<file path="src/rtl/even_parity_rx.sv">
`default_nettype none
// ============================================================================
// Module   : even_parity_rx
// Brief    : Serial receiver/checker for even-parity frames, LSB first:
//            start(0), DATA_W data bits, even-parity bit, stop(1).
//            The line is sampled only on bit_en strobes from an upstream
//            baud/sample timer. Each completed frame is delivered with
//            one-cycle parity/framing status pulses.
// Option   : EVEN_PARITY_RX_ERRCNT_EN adds a saturating 8-bit error counter
//            (err_count) with a synchronous clear input (err_clr).
// Revision : 1.0 - initial release
// ============================================================================
module even_parity_rx #(
  parameter int DATA_W = 4
) (
  input  logic              clk,
  input  logic              rst,
  input  logic              bit_en,
  input  logic              rx_in,
`ifdef EVEN_PARITY_RX_ERRCNT_EN
  input  logic              err_clr,
  output logic [7:0]        err_count,
`endif
  output logic [DATA_W-1:0] data_out,
  output logic              data_valid,
  output logic              parity_err,
  output logic              frame_err,
  output logic              busy
);

  localparam int CNT_W = $clog2(DATA_W + 1);
  localparam logic [CNT_W-1:0] LAST_IDX = CNT_W'(DATA_W - 1);

  typedef enum logic [1:0] {
    IDLE   = 2'd0,
    DATA   = 2'd1,
    PARITY = 2'd2,
    STOP   = 2'd3
  } state_t;

  state_t            state;
  logic [DATA_W-1:0] shreg;
  logic [DATA_W-1:0] shreg_next;
  logic [CNT_W-1:0]  cnt;
  logic              run_par;
  logic              par_bad;

  // New bit enters at the MSB so the first (LSB) data bit lands in bit 0.
  generate
    if (DATA_W == 1) begin : g_shift_one
      assign shreg_next = rx_in;
    end else begin : g_shift_multi
      assign shreg_next = {rx_in, shreg[DATA_W-1:1]};
    end
  endgenerate

  // Frame state machine; all transitions gated by bit_en, status outputs registered.
  always_ff @(posedge clk or posedge rst) begin
    if (rst) begin
      state      <= IDLE;
      shreg      <= '0;
      cnt        <= '0;
      run_par    <= 1'b0;
      par_bad    <= 1'b0;
      data_out   <= '0;
      data_valid <= 1'b0;
      parity_err <= 1'b0;
      frame_err  <= 1'b0;
      busy       <= 1'b0;
    end else begin
      data_valid <= 1'b0;
      parity_err <= 1'b0;
      frame_err  <= 1'b0;
      if (bit_en) begin
        case (state)
          IDLE: begin
            if (!rx_in) begin
              state   <= DATA;
              cnt     <= '0;
              run_par <= 1'b0;
              busy    <= 1'b1;
            end
          end
          DATA: begin
            shreg   <= shreg_next;
            run_par <= run_par ^ rx_in;
            cnt     <= cnt + CNT_W'(1);
            if (cnt == LAST_IDX) begin
              state <= PARITY;
            end
          end
          PARITY: begin
            par_bad <= run_par ^ rx_in;
            state   <= STOP;
          end
          STOP: begin
            // Frame is delivered even when errored; the flags mark it.
            state      <= IDLE;
            busy       <= 1'b0;
            data_valid <= 1'b1;
            data_out   <= shreg;
            parity_err <= par_bad;
            frame_err  <= ~rx_in;
          end
          default: begin
            state <= IDLE;
            busy  <= 1'b0;
          end
        endcase
      end
    end
  end

`ifdef EVEN_PARITY_RX_ERRCNT_EN
  // Saturating count of errored frames; clear wins over a same-cycle increment.
  always_ff @(posedge clk or posedge rst) begin
    if (rst) begin
      err_count <= 8'd0;
    end else if (err_clr) begin
      err_count <= 8'd0;
    end else if (bit_en && (state == STOP) && (par_bad || !rx_in)
                 && (err_count != 8'hFF)) begin
      err_count <= err_count + 8'd1;
    end
  end
`endif

endmodule
`default_nettype wire

</file>
<file path="config.mk">
export PLATFORM = ihp-sg13g2
export DESIGN_NAME = even_parity_rx
export DESIGN_NICKNAME = d
export VERILOG_FILES = /design/src/rtl/even_parity_rx.sv
export SDC_FILE = /design/constraint.sdc
export NUM_CORES = 1
export LEC_CHECK = 0
export BUFFER_PORTS_ARGS = -buffer_cell sg13g2_buf_2
export CAP_MARGIN = 20
export CELL_PAD_IN_SITES_DETAIL_PLACEMENT = 1
export CELL_PAD_IN_SITES_GLOBAL_PLACEMENT = 1
export CORE_AREA = 24 24 87 90
export CTS_CLUSTER_DIAMETER = 50
export DETAILED_ROUTE_END_ITERATION = 12
export DIE_AREA = 0 0 111 114
export PLACE_DENSITY_LB_ADDON = 0.1
export SYNTH_ARGS = -nofsm -noshare
export SYNTH_HDL_FRONTEND = slang
export SYNTH_SLANG_ARGS = --single-unit
</file>
<file path="constraint.sdc">
create_clock -name clk -period 0.8 [get_ports clk]
set_input_delay 0.08 -clock clk [delete_from_list [all_inputs] [get_ports clk]]
set_output_delay 0.08 -clock clk [all_outputs]
set_load 0.1 [all_outputs]
</file>
<file path="ihp-sg13g2_excerpts/config.mk">
# Excerpt of ihp-sg13g2/config.mk
# The design's config.mk overrides what is set with ?=.
export DONT_USE_CELLS += \
sg13g2_lgcp_1 \
sg13g2_sighold \
sg13g2_slgcp_1 \
sg13g2_dfrbp_2
export MIN_ROUTING_LAYER    ?= Metal2
export MAX_ROUTING_LAYER    ?= Metal5
</file>
<file path="ihp-sg13g2_excerpts/tech.lef">
# Excerpt of ihp-sg13g2/lef/sg13g2_tech.lef
LAYER Metal2
  TYPE ROUTING ;
  DIRECTION VERTICAL ;
  PITCH 0.48 ;
  WIDTH 0.20 ;
END Metal2
LAYER Metal3
  TYPE ROUTING ;
  DIRECTION HORIZONTAL ;
  PITCH 0.42 ;
  WIDTH 0.20 ;
END Metal3
LAYER Metal4
  TYPE ROUTING ;
  DIRECTION VERTICAL ;
  PITCH 0.48 ;
  WIDTH 0.20 ;
END Metal4
LAYER Metal5
  TYPE ROUTING ;
  DIRECTION HORIZONTAL ;
  PITCH 0.42 ;
  WIDTH 0.20 ;
END Metal5
# Excerpt of ihp-sg13g2/lef/sg13g2_stdcell.lef
SITE CoreSite
  CLASS CORE ;
  SIZE 0.48 BY 3.78 ;
END CoreSite
</file>
<file path="ihp-sg13g2_excerpts/setRC.tcl">
# Excerpt of ihp-sg13g2/setRC.tcl
# kohm/um and pF/um, for estimates until the routed wires are extracted.
set_layer_rc -layer Metal2 -resistance 2.53519E-03 -capacitance 1.69121E-04
set_layer_rc -layer Metal3 -resistance 1.54329E-03 -capacitance 1.82832E-04
set_layer_rc -layer Metal4 -resistance 6.31424E-04 -capacitance 1.66454E-04
set_layer_rc -layer Metal5 -resistance 6.84051E-04 -capacitance 8.57431E-05
set_wire_rc -signal -resistance 2.07259E-03 -capacitance 1.73072E-04
set_wire_rc -clock -resistance 2.48603E-03 -capacitance 1.44812E-04
</file>
<file path="ihp-sg13g2_excerpts/cells.lib">
/* Parts of the Liberty data used for synthesis and timing (excerpt, values as in the source).
   Cells: for some kinds of gate, the type with the most instances after synthesis (run 1). Some
   cells of the worst setup path after layout (run 1) are included. Delay tables are given for some
   arcs of that path. Of an arc's conditions, only those that set its delay on the path are kept.
   Further tables are examples, with their first few index points only. Everything else is left out.
   */
/* ihp-sg13g2/lib/sg13g2_stdcell_typ_1p20V_25C.lib */
library (sg13g2_stdcell_typ_1p20V_25C) {
  delay_model : table_lookup;
  capacitive_load_unit (1,pf);
  leakage_power_unit : "1pW";
  time_unit : "1ns";
  voltage_unit : "1V";
  nom_temperature : 25;
  nom_voltage : 1.2;
  operating_conditions (sg13g2_stdcell_typ_1p20V_25C) {
    process : 1;
    temperature : 25;
    voltage : 1.2;
  }
  lu_table_template (TIMING_DELAY_7x7ds1) {
    variable_1 : input_net_transition;
    variable_2 : total_output_net_capacitance;
  }
  power_lut_template (passive_POWER_7x1ds1) {
    variable_1 : input_transition_time;
  }
  cell (sg13g2_buf_2) {
    area : 9.072;
    pin (X) {
      direction : "output";
      function : "A";
      timing () {
        related_pin : "A";
        timing_sense : positive_unate;
        timing_type : combinational;
        cell_fall (TIMING_DELAY_7x7ds1) {
          index_1 ("0.0186, 0.0966, 0.174, 0.3294, 0.6408, 1.263, 2.5074");
          index_2 ("0.001, 0.0468, 0.078, 0.1296, 0.216, 0.36, 0.6");
          values ( \
            "0.0610477, 0.122568, 0.157706, 0.215185, 0.311077, 0.470558, 0.736255", \
            "0.0973287, 0.160149, 0.195372, 0.252816, 0.348678, 0.508213, 0.773823", \
            "0.121182, 0.185907, 0.221283, 0.278717, 0.374545, 0.533945, 0.799671", \
            "0.154834, 0.224317, 0.259635, 0.317004, 0.4127, 0.572011, 0.837483", \
            "0.200369, 0.278554, 0.314848, 0.371552, 0.466412, 0.625818, 0.890958", \
            "0.25536, 0.348347, 0.386094, 0.442896, 0.537948, 0.696205, 0.961124", \
            "0.323575, 0.436744, 0.478766, 0.539276, 0.635419, 0.794093, 1.05872" \
          );
        }
      }
    }
    pin (A) {
      direction : "input";
      capacitance : 0.00261926;
      rise_capacitance : 0.002663;
      fall_capacitance : 0.00257552;
    }
  }
  cell (sg13g2_dfrbpq_1) {
    area : 48.9888;
    cell_leakage_power : 510.516;
    pin (Q) {
      direction : "output";
      function : "IQ";
    }
    pin (CLK) {
      direction : "input";
      capacitance : 0.00276968;
      rise_capacitance : 0.00296935;
      fall_capacitance : 0.00253673;
      internal_power () {
        rise_power (passive_POWER_7x1ds1) {
          index_1 ("0.0186, 0.0966, 0.174");
          values ( \
            "0.0110468, 0.0106605, 0.0106869" \
          );
        }
      }
    }
    pin (D) {
      direction : "input";
      capacitance : 0.00141962;
      rise_capacitance : 0.00140953;
      fall_capacitance : 0.00142972;
    }
    pin (RESET_B) {
      direction : "input";
      capacitance : 0.00508666;
      rise_capacitance : 0.00509659;
      fall_capacitance : 0.00507838;
    }
    ff (IQ,IQN) {
      clear : "RESET_B'";
      clocked_on : "CLK";
      next_state : "D";
    }
  }
  cell (sg13g2_mux2_2) {
    area : 19.9584;
    pin (X) {
      direction : "output";
      function : "(!S*A0)+(S*A1)";
      timing () {
        related_pin : "S";
        timing_sense : negative_unate;
        timing_type : combinational;
        when : "(A0 * !A1)";
        cell_rise (TIMING_DELAY_7x7ds1) {
          index_1 ("0.0186, 0.0966, 0.174, 0.3294, 0.6408, 1.263, 2.5074");
          index_2 ("0.001, 0.0468, 0.078, 0.1296, 0.216, 0.36, 0.6");
          values ( \
            "0.127595, 0.205286, 0.249364, 0.321305, 0.441252, 0.640498, 0.972664", \
            "0.161034, 0.238787, 0.282912, 0.354887, 0.474792, 0.674852, 1.00671", \
            "0.181965, 0.259622, 0.303755, 0.375725, 0.495725, 0.69525, 1.02751", \
            "0.21151, 0.289257, 0.333334, 0.405353, 0.525239, 0.724668, 1.0569", \
            "0.252583, 0.330581, 0.37461, 0.446701, 0.566777, 0.766128, 1.09824", \
            "0.30482, 0.38338, 0.427428, 0.499515, 0.619597, 0.819121, 1.15126", \
            "0.370328, 0.450551, 0.494739, 0.566805, 0.686746, 0.886563, 1.21884" \
          );
        }
      }
    }
    pin (A0) {
      direction : "input";
      capacitance : 0.00277208;
      rise_capacitance : 0.00281155;
      fall_capacitance : 0.0027326;
    }
    pin (A1) {
      direction : "input";
      capacitance : 0.00287527;
      rise_capacitance : 0.00291488;
      fall_capacitance : 0.00283566;
    }
    pin (S) {
      direction : "input";
      capacitance : 0.00504218;
      rise_capacitance : 0.0050886;
      fall_capacitance : 0.00499575;
    }
  }
  cell (sg13g2_nand2_1) {
    area : 7.2576;
    cell_leakage_power : 81.2456;
    pin (Y) {
      direction : "output";
      function : "!(A*B)";
    }
    pin (A) {
      direction : "input";
      capacitance : 0.00288593;
      rise_capacitance : 0.00292764;
      fall_capacitance : 0.00284422;
    }
    pin (B) {
      direction : "input";
      capacitance : 0.00297812;
      rise_capacitance : 0.00309603;
      fall_capacitance : 0.0028602;
    }
  }
  cell (sg13g2_nand3b_1) {
    area : 12.7008;
    pin (Y) {
      direction : "output";
      function : "!(!A_N*B*C)";
      timing () {
        related_pin : "A_N";
        timing_sense : positive_unate;
        timing_type : combinational;
        cell_fall (TIMING_DELAY_7x7ds1) {
          index_1 ("0.0186, 0.0966, 0.174, 0.3294, 0.6408, 1.263, 2.5074");
          index_2 ("0.001, 0.0234, 0.039, 0.0648, 0.108, 0.18, 0.3");
          values ( \
            "0.0761481, 0.214057, 0.307378, 0.461502, 0.71923, 1.14883, 1.86472", \
            "0.107709, 0.245637, 0.339225, 0.493611, 0.751407, 1.18122, 1.89755", \
            "0.127132, 0.265134, 0.35891, 0.513288, 0.772956, 1.2013, 1.91731", \
            "0.155041, 0.292877, 0.386609, 0.541097, 0.799201, 1.22905, 1.94541", \
            "0.192686, 0.330485, 0.424028, 0.578499, 0.836764, 1.26663, 1.98261", \
            "0.239366, 0.381156, 0.473999, 0.627672, 0.88559, 1.31557, 2.03175", \
            "0.293573, 0.447047, 0.540555, 0.693723, 0.950757, 1.38022, 2.09688" \
          );
        }
      }
    }
    pin (A_N) {
      direction : "input";
      capacitance : 0.00222256;
      rise_capacitance : 0.00225252;
      fall_capacitance : 0.00219259;
    }
    pin (B) {
      direction : "input";
      capacitance : 0.00297309;
      rise_capacitance : 0.00307879;
      fall_capacitance : 0.00286738;
    }
    pin (C) {
      direction : "input";
      capacitance : 0.00298984;
      rise_capacitance : 0.00311115;
      fall_capacitance : 0.00286853;
    }
  }
  cell (sg13g2_o21ai_1) {
    area : 9.072;
    cell_leakage_power : 126.64;
    pin (Y) {
      direction : "output";
      function : "!((A1+A2)*B1)";
    }
    pin (A1) {
      direction : "input";
      capacitance : 0.00337155;
      rise_capacitance : 0.00346418;
      fall_capacitance : 0.00327892;
    }
    pin (A2) {
      direction : "input";
      capacitance : 0.0033406;
      rise_capacitance : 0.00352754;
      fall_capacitance : 0.00315366;
    }
    pin (B1) {
      direction : "input";
      capacitance : 0.00320963;
      rise_capacitance : 0.00329962;
      fall_capacitance : 0.00311964;
    }
  }
}
</file>
==> Use of the excerpt's cells after synthesis (run 1) <==
{ "synth_cell_usage": {"columns": ["lib_cell", "n", "total_area_um2"], "rows": [
  ["dfrbpq_1", 19, 930.8],
  ["o21ai_1", 10, 90.7],
  ["nand2_1", 7, 50.8],
  ["mux2_2", 3, 59.9],
  ["nand3b_1", 2, 25.4],
  ["buf_2", 1, 9.1],
  ["types not in the excerpt (12)", 31, 341.1],
  ["all cells", 73, 1507.8]
]} }

==> Slew, load and delay along the final worst setup path (run 1) <==
Extracted parasitics: loads include the wires, and delays are computed at the effective capacitance, not at the whole load.
{ "layout_launch": {"path_kind": "reg2reg", "launch_clock_arrival_ns": 0.1943} }
{ "layout_arcs": {"columns": ["lib_cell", "arc", "edges", "wire_delay_in_ns", "input_transition_ns", "fanout", "output_load_pF", "arc_delay_ns"], "rows": [
  ["dfrbpq_2", "CLK to Q", "rise to fall", 0.0000, 0.0603, 3, 0.0182, 0.2101],
  ["nand3b_1", "A_N to Y", "fall to fall", 0.0000, 0.0406, 3, 0.0137, 0.1631],
  ["buf_2", "A to X", "fall to fall", 0.0002, 0.1363, 6, 0.0327, 0.1534],
  ["mux2_2", "S to X", "fall to rise", 0.0005, 0.0644, 1, 0.0020, 0.1489]
]} }
{ "layout_path_end": {"t_arrival_ns": 0.8705, "required_time_ns": 0.8746, "path_slack_ns": 0.0041} }

==> results.sh, run 1 <==
export IMPL_hold_depth=2
export IMPL_grt_ovfl_total=0
export IMPL_fin_crit_ns=0.7959
export IMPL_grt_usage_pct=2.876
export IMPL_critPathBufInv=1
export IMPL_final_common_cell="buf_2"
export IMPL_io_buffers=11
export IMPL_place_gp_congestion=0.4783
export IMPL_wl_um=2319
export IMPL_grt_pass1_wl_um=3787
export IMPL_vias_per_cell=5.863
export IMPL_syn_num_nets=77
export IMPL_cpMaxStageDelayCell="dfrbpq_2"
export IMPL_dr_pass1_iters=2
export IMPL_avgRoutedWirePerCell_um=24.41
export IMPL_ys_warn_count=1
export IMPL_status="complete, no violations"
export IMPL_p_leak_uw=0.1311
export IMPL_peakVddDrop_mv=8.901
export IMPL_r2r_slack_ns=0.004
export IMPL_synthToLayoutAreaGrowth_pct=14.32
export IMPL_clock_path_buffers=2
export IMPL_syn_area_um2=1508
export IMPL_maxCapViolations=0
export IMPL_r2r_end="shreg[2]"
export IMPL_crit_cells=3
export IMPL_placed_cells=88
export IMPL_netlist_cell_type_count=18
export IMPL_reg2reg_depth=3
export IMPL_sequentialPowerShare_pct=56.9
export IMPL_pre_cts_slack_ns=0.02064
export IMPL_relSlewSlack_pct=91.31
export IMPL_die_area_um2=12650
export IMPL_synth_area_per_cell_um2=20.65
export IMPL_cts_tree="built"
export IMPL_cp_cell_sequence="nand3b_1 -> buf_2 -> mux2_2"
export IMPL_fin_crit_sh_pct=99.48
export IMPL_core_rowCount=16
export IMPL_netSwitchingFraction_pct=30.88
export IMPL_htreeDepth=2
export IMPL_min_to="frame_err"
export IMPL_reg2reg_from="state[1]"
export IMPL_hp_class="in2reg"
export IMPL_synth_seq_area_share_pct=61.73
export IMPL_numCtsBuffers=5
export IMPL_slowest_delay_ns=0.21
export IMPL_initial_utilization_pct=39.65
export IMPL_arrival_ns=0.87
export IMPL_cp_end_kind="register"
export IMPL_crit_fanout=6
export IMPL_fmax_mhz=1256
export IMPL_hold_viol=0
export IMPL_worstSetupStartpointType="register"
export IMPL_grt_max_degree=9
export IMPL_die_h_um=114
export IMPL_grt_pass1_vias=602
export IMPL_finalSetupViolations=0
export IMPL_p_comb_share_pct=33.5
export IMPL_grt_setup_unrepaired="true"
export IMPL_drc=0
export IMPL_worst_pin_slew_ns=0.2180
export IMPL_vias=557
export IMPL_power_switching_uw=1076
export IMPL_ys_seq_elements=19
export IMPL_drive_gt1_share_pct=30.53
export IMPL_antenna_found_initial=0
export IMPL_clk_insertion_delay_late_ns=0.20
export IMPL_dp_hpwl_um=1700
export IMPL_worstPathRequired_ns=0.87
export IMPL_holdBufCountCts=0
export IMPL_die_w_um=111
export IMPL_critPathKind="reg2reg"
export IMPL_ctsRootBufferMaster="buf_2"
export IMPL_hp_start="rx_in"
export IMPL_path_clk_slew_ns=0.06
export IMPL_ant_nets=0
export IMPL_taps=0
export IMPL_clock_sinks=19
export IMPL_slew_violations=0
export IMPL_core_area_um2=3803
export IMPL_diodes=0
export IMPL_fin_nets=100
export IMPL_drt_iter0_markers=16
export IMPL_final_cell_mix="19 x buf_2, 17 x dfrbpq_1, 10 x o21ai_1"
export IMPL_drv_fanout=0
export IMPL_power_frac_clock_pct=9.6
export IMPL_skew_ns=0.01219
export IMPL_cell_internal_pwr_uw=2408
export IMPL_powerDensity_nw_per_um2=2021
export IMPL_ios=12
export IMPL_path_delay_family="flip-flops"
export IMPL_synthCells=73
export IMPL_stdcell_count=95
export IMPL_finalWorstSetupSlack_ns=0.004127
[layer usage]
layer	share of wire (%)	wire length (um)	track usage, %	up-vias
Metal1	-	-	-	305
Metal4	0.13	3	0	0
Metal5	0	0	0	-
Metal3	45	1039	4.632	2
Metal2	55	1276	7.212	250
[flip-flops by register name (all words and copies together), names as in the netlist]
name and flops:
data_valid 1, frame_err 1, cnt 3, data_out 4
state 2, parity_err 1, par_bad 1, busy 1
run_par 1, shreg 4
[Yosys cell counts]
master / number / area [um2]
dfrbpq_1: 19 / 930.8
o21ai_1: 10 / 90.72
nand2_1: 7 / 50.80
mux2_1: 6 / 108.9
inv_1: 5 / 27.22
nor2b_1: 5 / 45.36
a21oi_1: 4 / 36.29
mux2_2: 3 / 59.88
nand3_1: 3 / 27.22
nand3b_1: 2 / 25.40
nor2_1: 2 / 14.52
and2_1: 1 / 9.072
buf_2: 1 / 9.072
buf_4: 1 / 14.52
buf_8: 1 / 23.59
nand2b_1: 1 / 9.072
or2_2: 1 / 10.89
xor2_1: 1 / 14.52
[worst max path at each step]
stage             start  endpoint  slack (ns)
3_5_place_dp   state[1]  shreg[0]        0.02
2_1_floorplan      busy      busy        0.05
3_3_place_gp   state[1]  shreg[2]        0.05
5_1_grt        state[1]  shreg[2]       -0.03
6_report       state[1]  shreg[2]       0.004
4_1_cts        state[1]  shreg[1]       0.006
[timing repair]
| action | in CTS | in global routing |
|---|---|---|
| setup endpoints to repair | 0 | 10 |
| setup buffers | 0 | 1 |
| gates resized for setup | 0 | 7 |
| endpoints found under the hold margin | 0 | 0 |
[power by group through the flow]
stage	combinational [uW]	sequential (uW)	clock [uW]
final	1170	1980	335
after global routing	1260	2010	397
after CTS	1120	1970	344
after detailed placement	1110	1990	0
after global placement	1110	1980	0
after floorplan	527	2370	0
[kinds of logic after synthesis]
family          after synthesis  share of synthesized area, %
simple gates                 22                         12.76
xor+xnor                      1                        0.9627
compound gates               14                         8.424
mux                           9                         11.19
flops                        19                         61.73
buf+inv                       8                         4.934
[through the flow]
stage	power, uW	util (%)	hold WS (ns)	setup TNS (ns)	instance area [um2]
final	3484	45.32	0.05169	0	1724
after global routing	3668	45.32	0.03301	-0.08411	1724
after CTS	3427	43.99	0.05084	0	1673
after detailed placement	3102	42.65	0.2582	0	1622
after global placement	3090	42.65	0.2533	0	1622
after floorplan	2893	-	0.1359	0	1508
[final cells by class]
class	count	area, um2
Clock inverter	1	5.443
Clock buffer	5	45.36
Fill cell	259	2079
Inverter	5	27.22
Multi-Input combinational cell	46	508.0
Timing Repair Buffer	19	203.2
Sequential cell	19	934.4
Power figures use the tool's default switching activity.
==> run 2, diff against run 1 <==
- RECOVER_POWER: default -> 100
==> results.sh, run 2 (synthesis gave the netlist of run 1 again) <==
export IMPL_status="complete, no violations"
export IMPL_core_area_um2=3803
export IMPL_worst_pin_slew_ns=0.2419
export IMPL_grt_pass1_wl_um=3787
export IMPL_maxCapViolations=0
export IMPL_crit_fanout=6
export IMPL_hold_viol=0
export IMPL_ant_nets=0
export IMPL_grt_usage_pct=2.876
export IMPL_stdcell_count=95
export IMPL_clock_path_buffers=2
export IMPL_grt_setup_unrepaired="true"
export IMPL_p_leak_uw=0.1310
export IMPL_arrival_ns=0.87
export IMPL_powerDensity_nw_per_um2=2025
export IMPL_antenna_found_initial=0
export IMPL_drt_iter0_markers=16
export IMPL_holdBufCountCts=0
export IMPL_finalSetupViolations=0
export IMPL_fin_crit_sh_pct=99.48
export IMPL_die_area_um2=12650
export IMPL_dr_pass1_iters=2
export IMPL_min_to="frame_err"
export IMPL_pre_cts_slack_ns=0.02064
export IMPL_avgRoutedWirePerCell_um=24.37
export IMPL_grt_pass1_vias=602
export IMPL_cts_tree="built"
export IMPL_top_regs="data_out (4), shreg (4), cnt (3)"
export IMPL_fin_crit_ns=0.7959
export IMPL_skew_ns=0.01212
export IMPL_r2r_end="shreg[2]"
export IMPL_dp_hpwl_um=1700
export IMPL_totalPowerFinal_uw=3483
export IMPL_fmax_mhz=1256
export IMPL_worstSetupStartpointType="register"
export IMPL_fin_nets=100
export IMPL_grt_max_degree=9
export IMPL_crit_path_start="state[1]"
export IMPL_vias=558
export IMPL_taps=0
export IMPL_io_buffers=11
export IMPL_hold_ws_ns=0.05178
export IMPL_drv_fanout=0
export IMPL_synthToLayoutAreaGrowth_pct=14.08
export IMPL_clock_sinks=19
export IMPL_ios=12
export IMPL_worstPathRequired_ns=0.87
export IMPL_core_rowCount=16
export IMPL_wl_um=2315
export IMPL_relSlewSlack_pct=90.35
export IMPL_reg2reg_from="state[1]"
export IMPL_reg2reg_depth=3
export IMPL_peakVddDrop_mv=8.901
export IMPL_die_h_um=114
export IMPL_cp_end_kind="register"
export IMPL_placed_cells=88
export IMPL_final_core_util_pct=45.23
export IMPL_place_gp_congestion=0.4783
export IMPL_numCtsBuffers=5
export IMPL_finalWorstSetupSlack_ns=0.004127
export IMPL_clk_insertion_delay_late_ns=0.20
export IMPL_path_clk_slew_ns=0.06
export IMPL_r2r_slack_ns=0.004
export IMPL_drc=0
export IMPL_vias_per_cell=5.874
export IMPL_htreeDepth=2
export IMPL_slew_violations=0
export IMPL_grt_ovfl_total=0
export IMPL_hp_class="in2reg"
export IMPL_die_w_um=111
export IMPL_ctsRootBufferMaster="buf_2"
export IMPL_critPathKind="reg2reg"
export IMPL_diodes=0
export IMPL_final_cell_mix="17 x dfrbpq_1, 17 x buf_2, 10 x o21ai_1"
export IMPL_hold_depth=2
export IMPL_hp_start="rx_in"
export IMPL_drive_gt1_share_pct=28.42
export IMPL_initial_utilization_pct=39.65
==> run 2: cell count changes in the layout (fill, tap and decap cells not counted) <==
| cell | change |
|---|---|
| buf_2 | -2 |
| buf_1 | +2 |
==> run 2: per-stage QoR <==
stage | instance area [um2] | setup TNS (ns)
detailed placement | 1622 | 0
floorplan | 1508 | 0
global placement | 1622 | 0
global route | 1720 | -0.08411
finish | 1720 | 0
CTS | 1673 | 0
==> run 2: cell type report <==
type	count	area (um2)
Fill cell	260	2083
Sequential cell	19	934.4
Multi-Input combinational cell	46	508.0
Timing Repair Buffer	19	199.6
Clock buffer	5	45.36
Inverter	5	27.22
Clock inverter	1	5.443
==> run 2: critical path, cell delays in order (launching register included) <==
cell      delay (ns)
dfrbpq_2        0.21
nand3b_1        0.16
buf_2           0.15
mux2_2          0.15
==> run 2: metal layers <==
layer   vias up  global-route usage [%]  routed length [um]
Metal5        -                       0                   0
Metal4        0                       0                   3
Metal3        2                   4.632                1040
Metal2      250                   7.212                1272
Metal1      306                       -                   -
==> run 2: timing repair <==
item / CTS / global route
setup buffers: 0 / 1
endpoints found under the setup margin: 0 / 10
resized for setup: 0 / 7
==> run 2: report_power, final <==
part	total (uW)	internal, uW	switching (uW)
Clock	335	128	206
Combinational	1170	472	696
Sequential	1980	1810	174
==> run 2: worst max path at each step <==
stage | end | slack [ns] | depth (start not counted)
6_report | shreg[2] | 0.004 | 3
5_1_grt | shreg[2] | -0.03 | 3
4_1_cts | shreg[1] | 0.006 | 3
3_5_place_dp | shreg[0] | 0.02 | 3
3_3_place_gp | shreg[2] | 0.05 | 3
2_1_floorplan | busy | 0.05 | 2
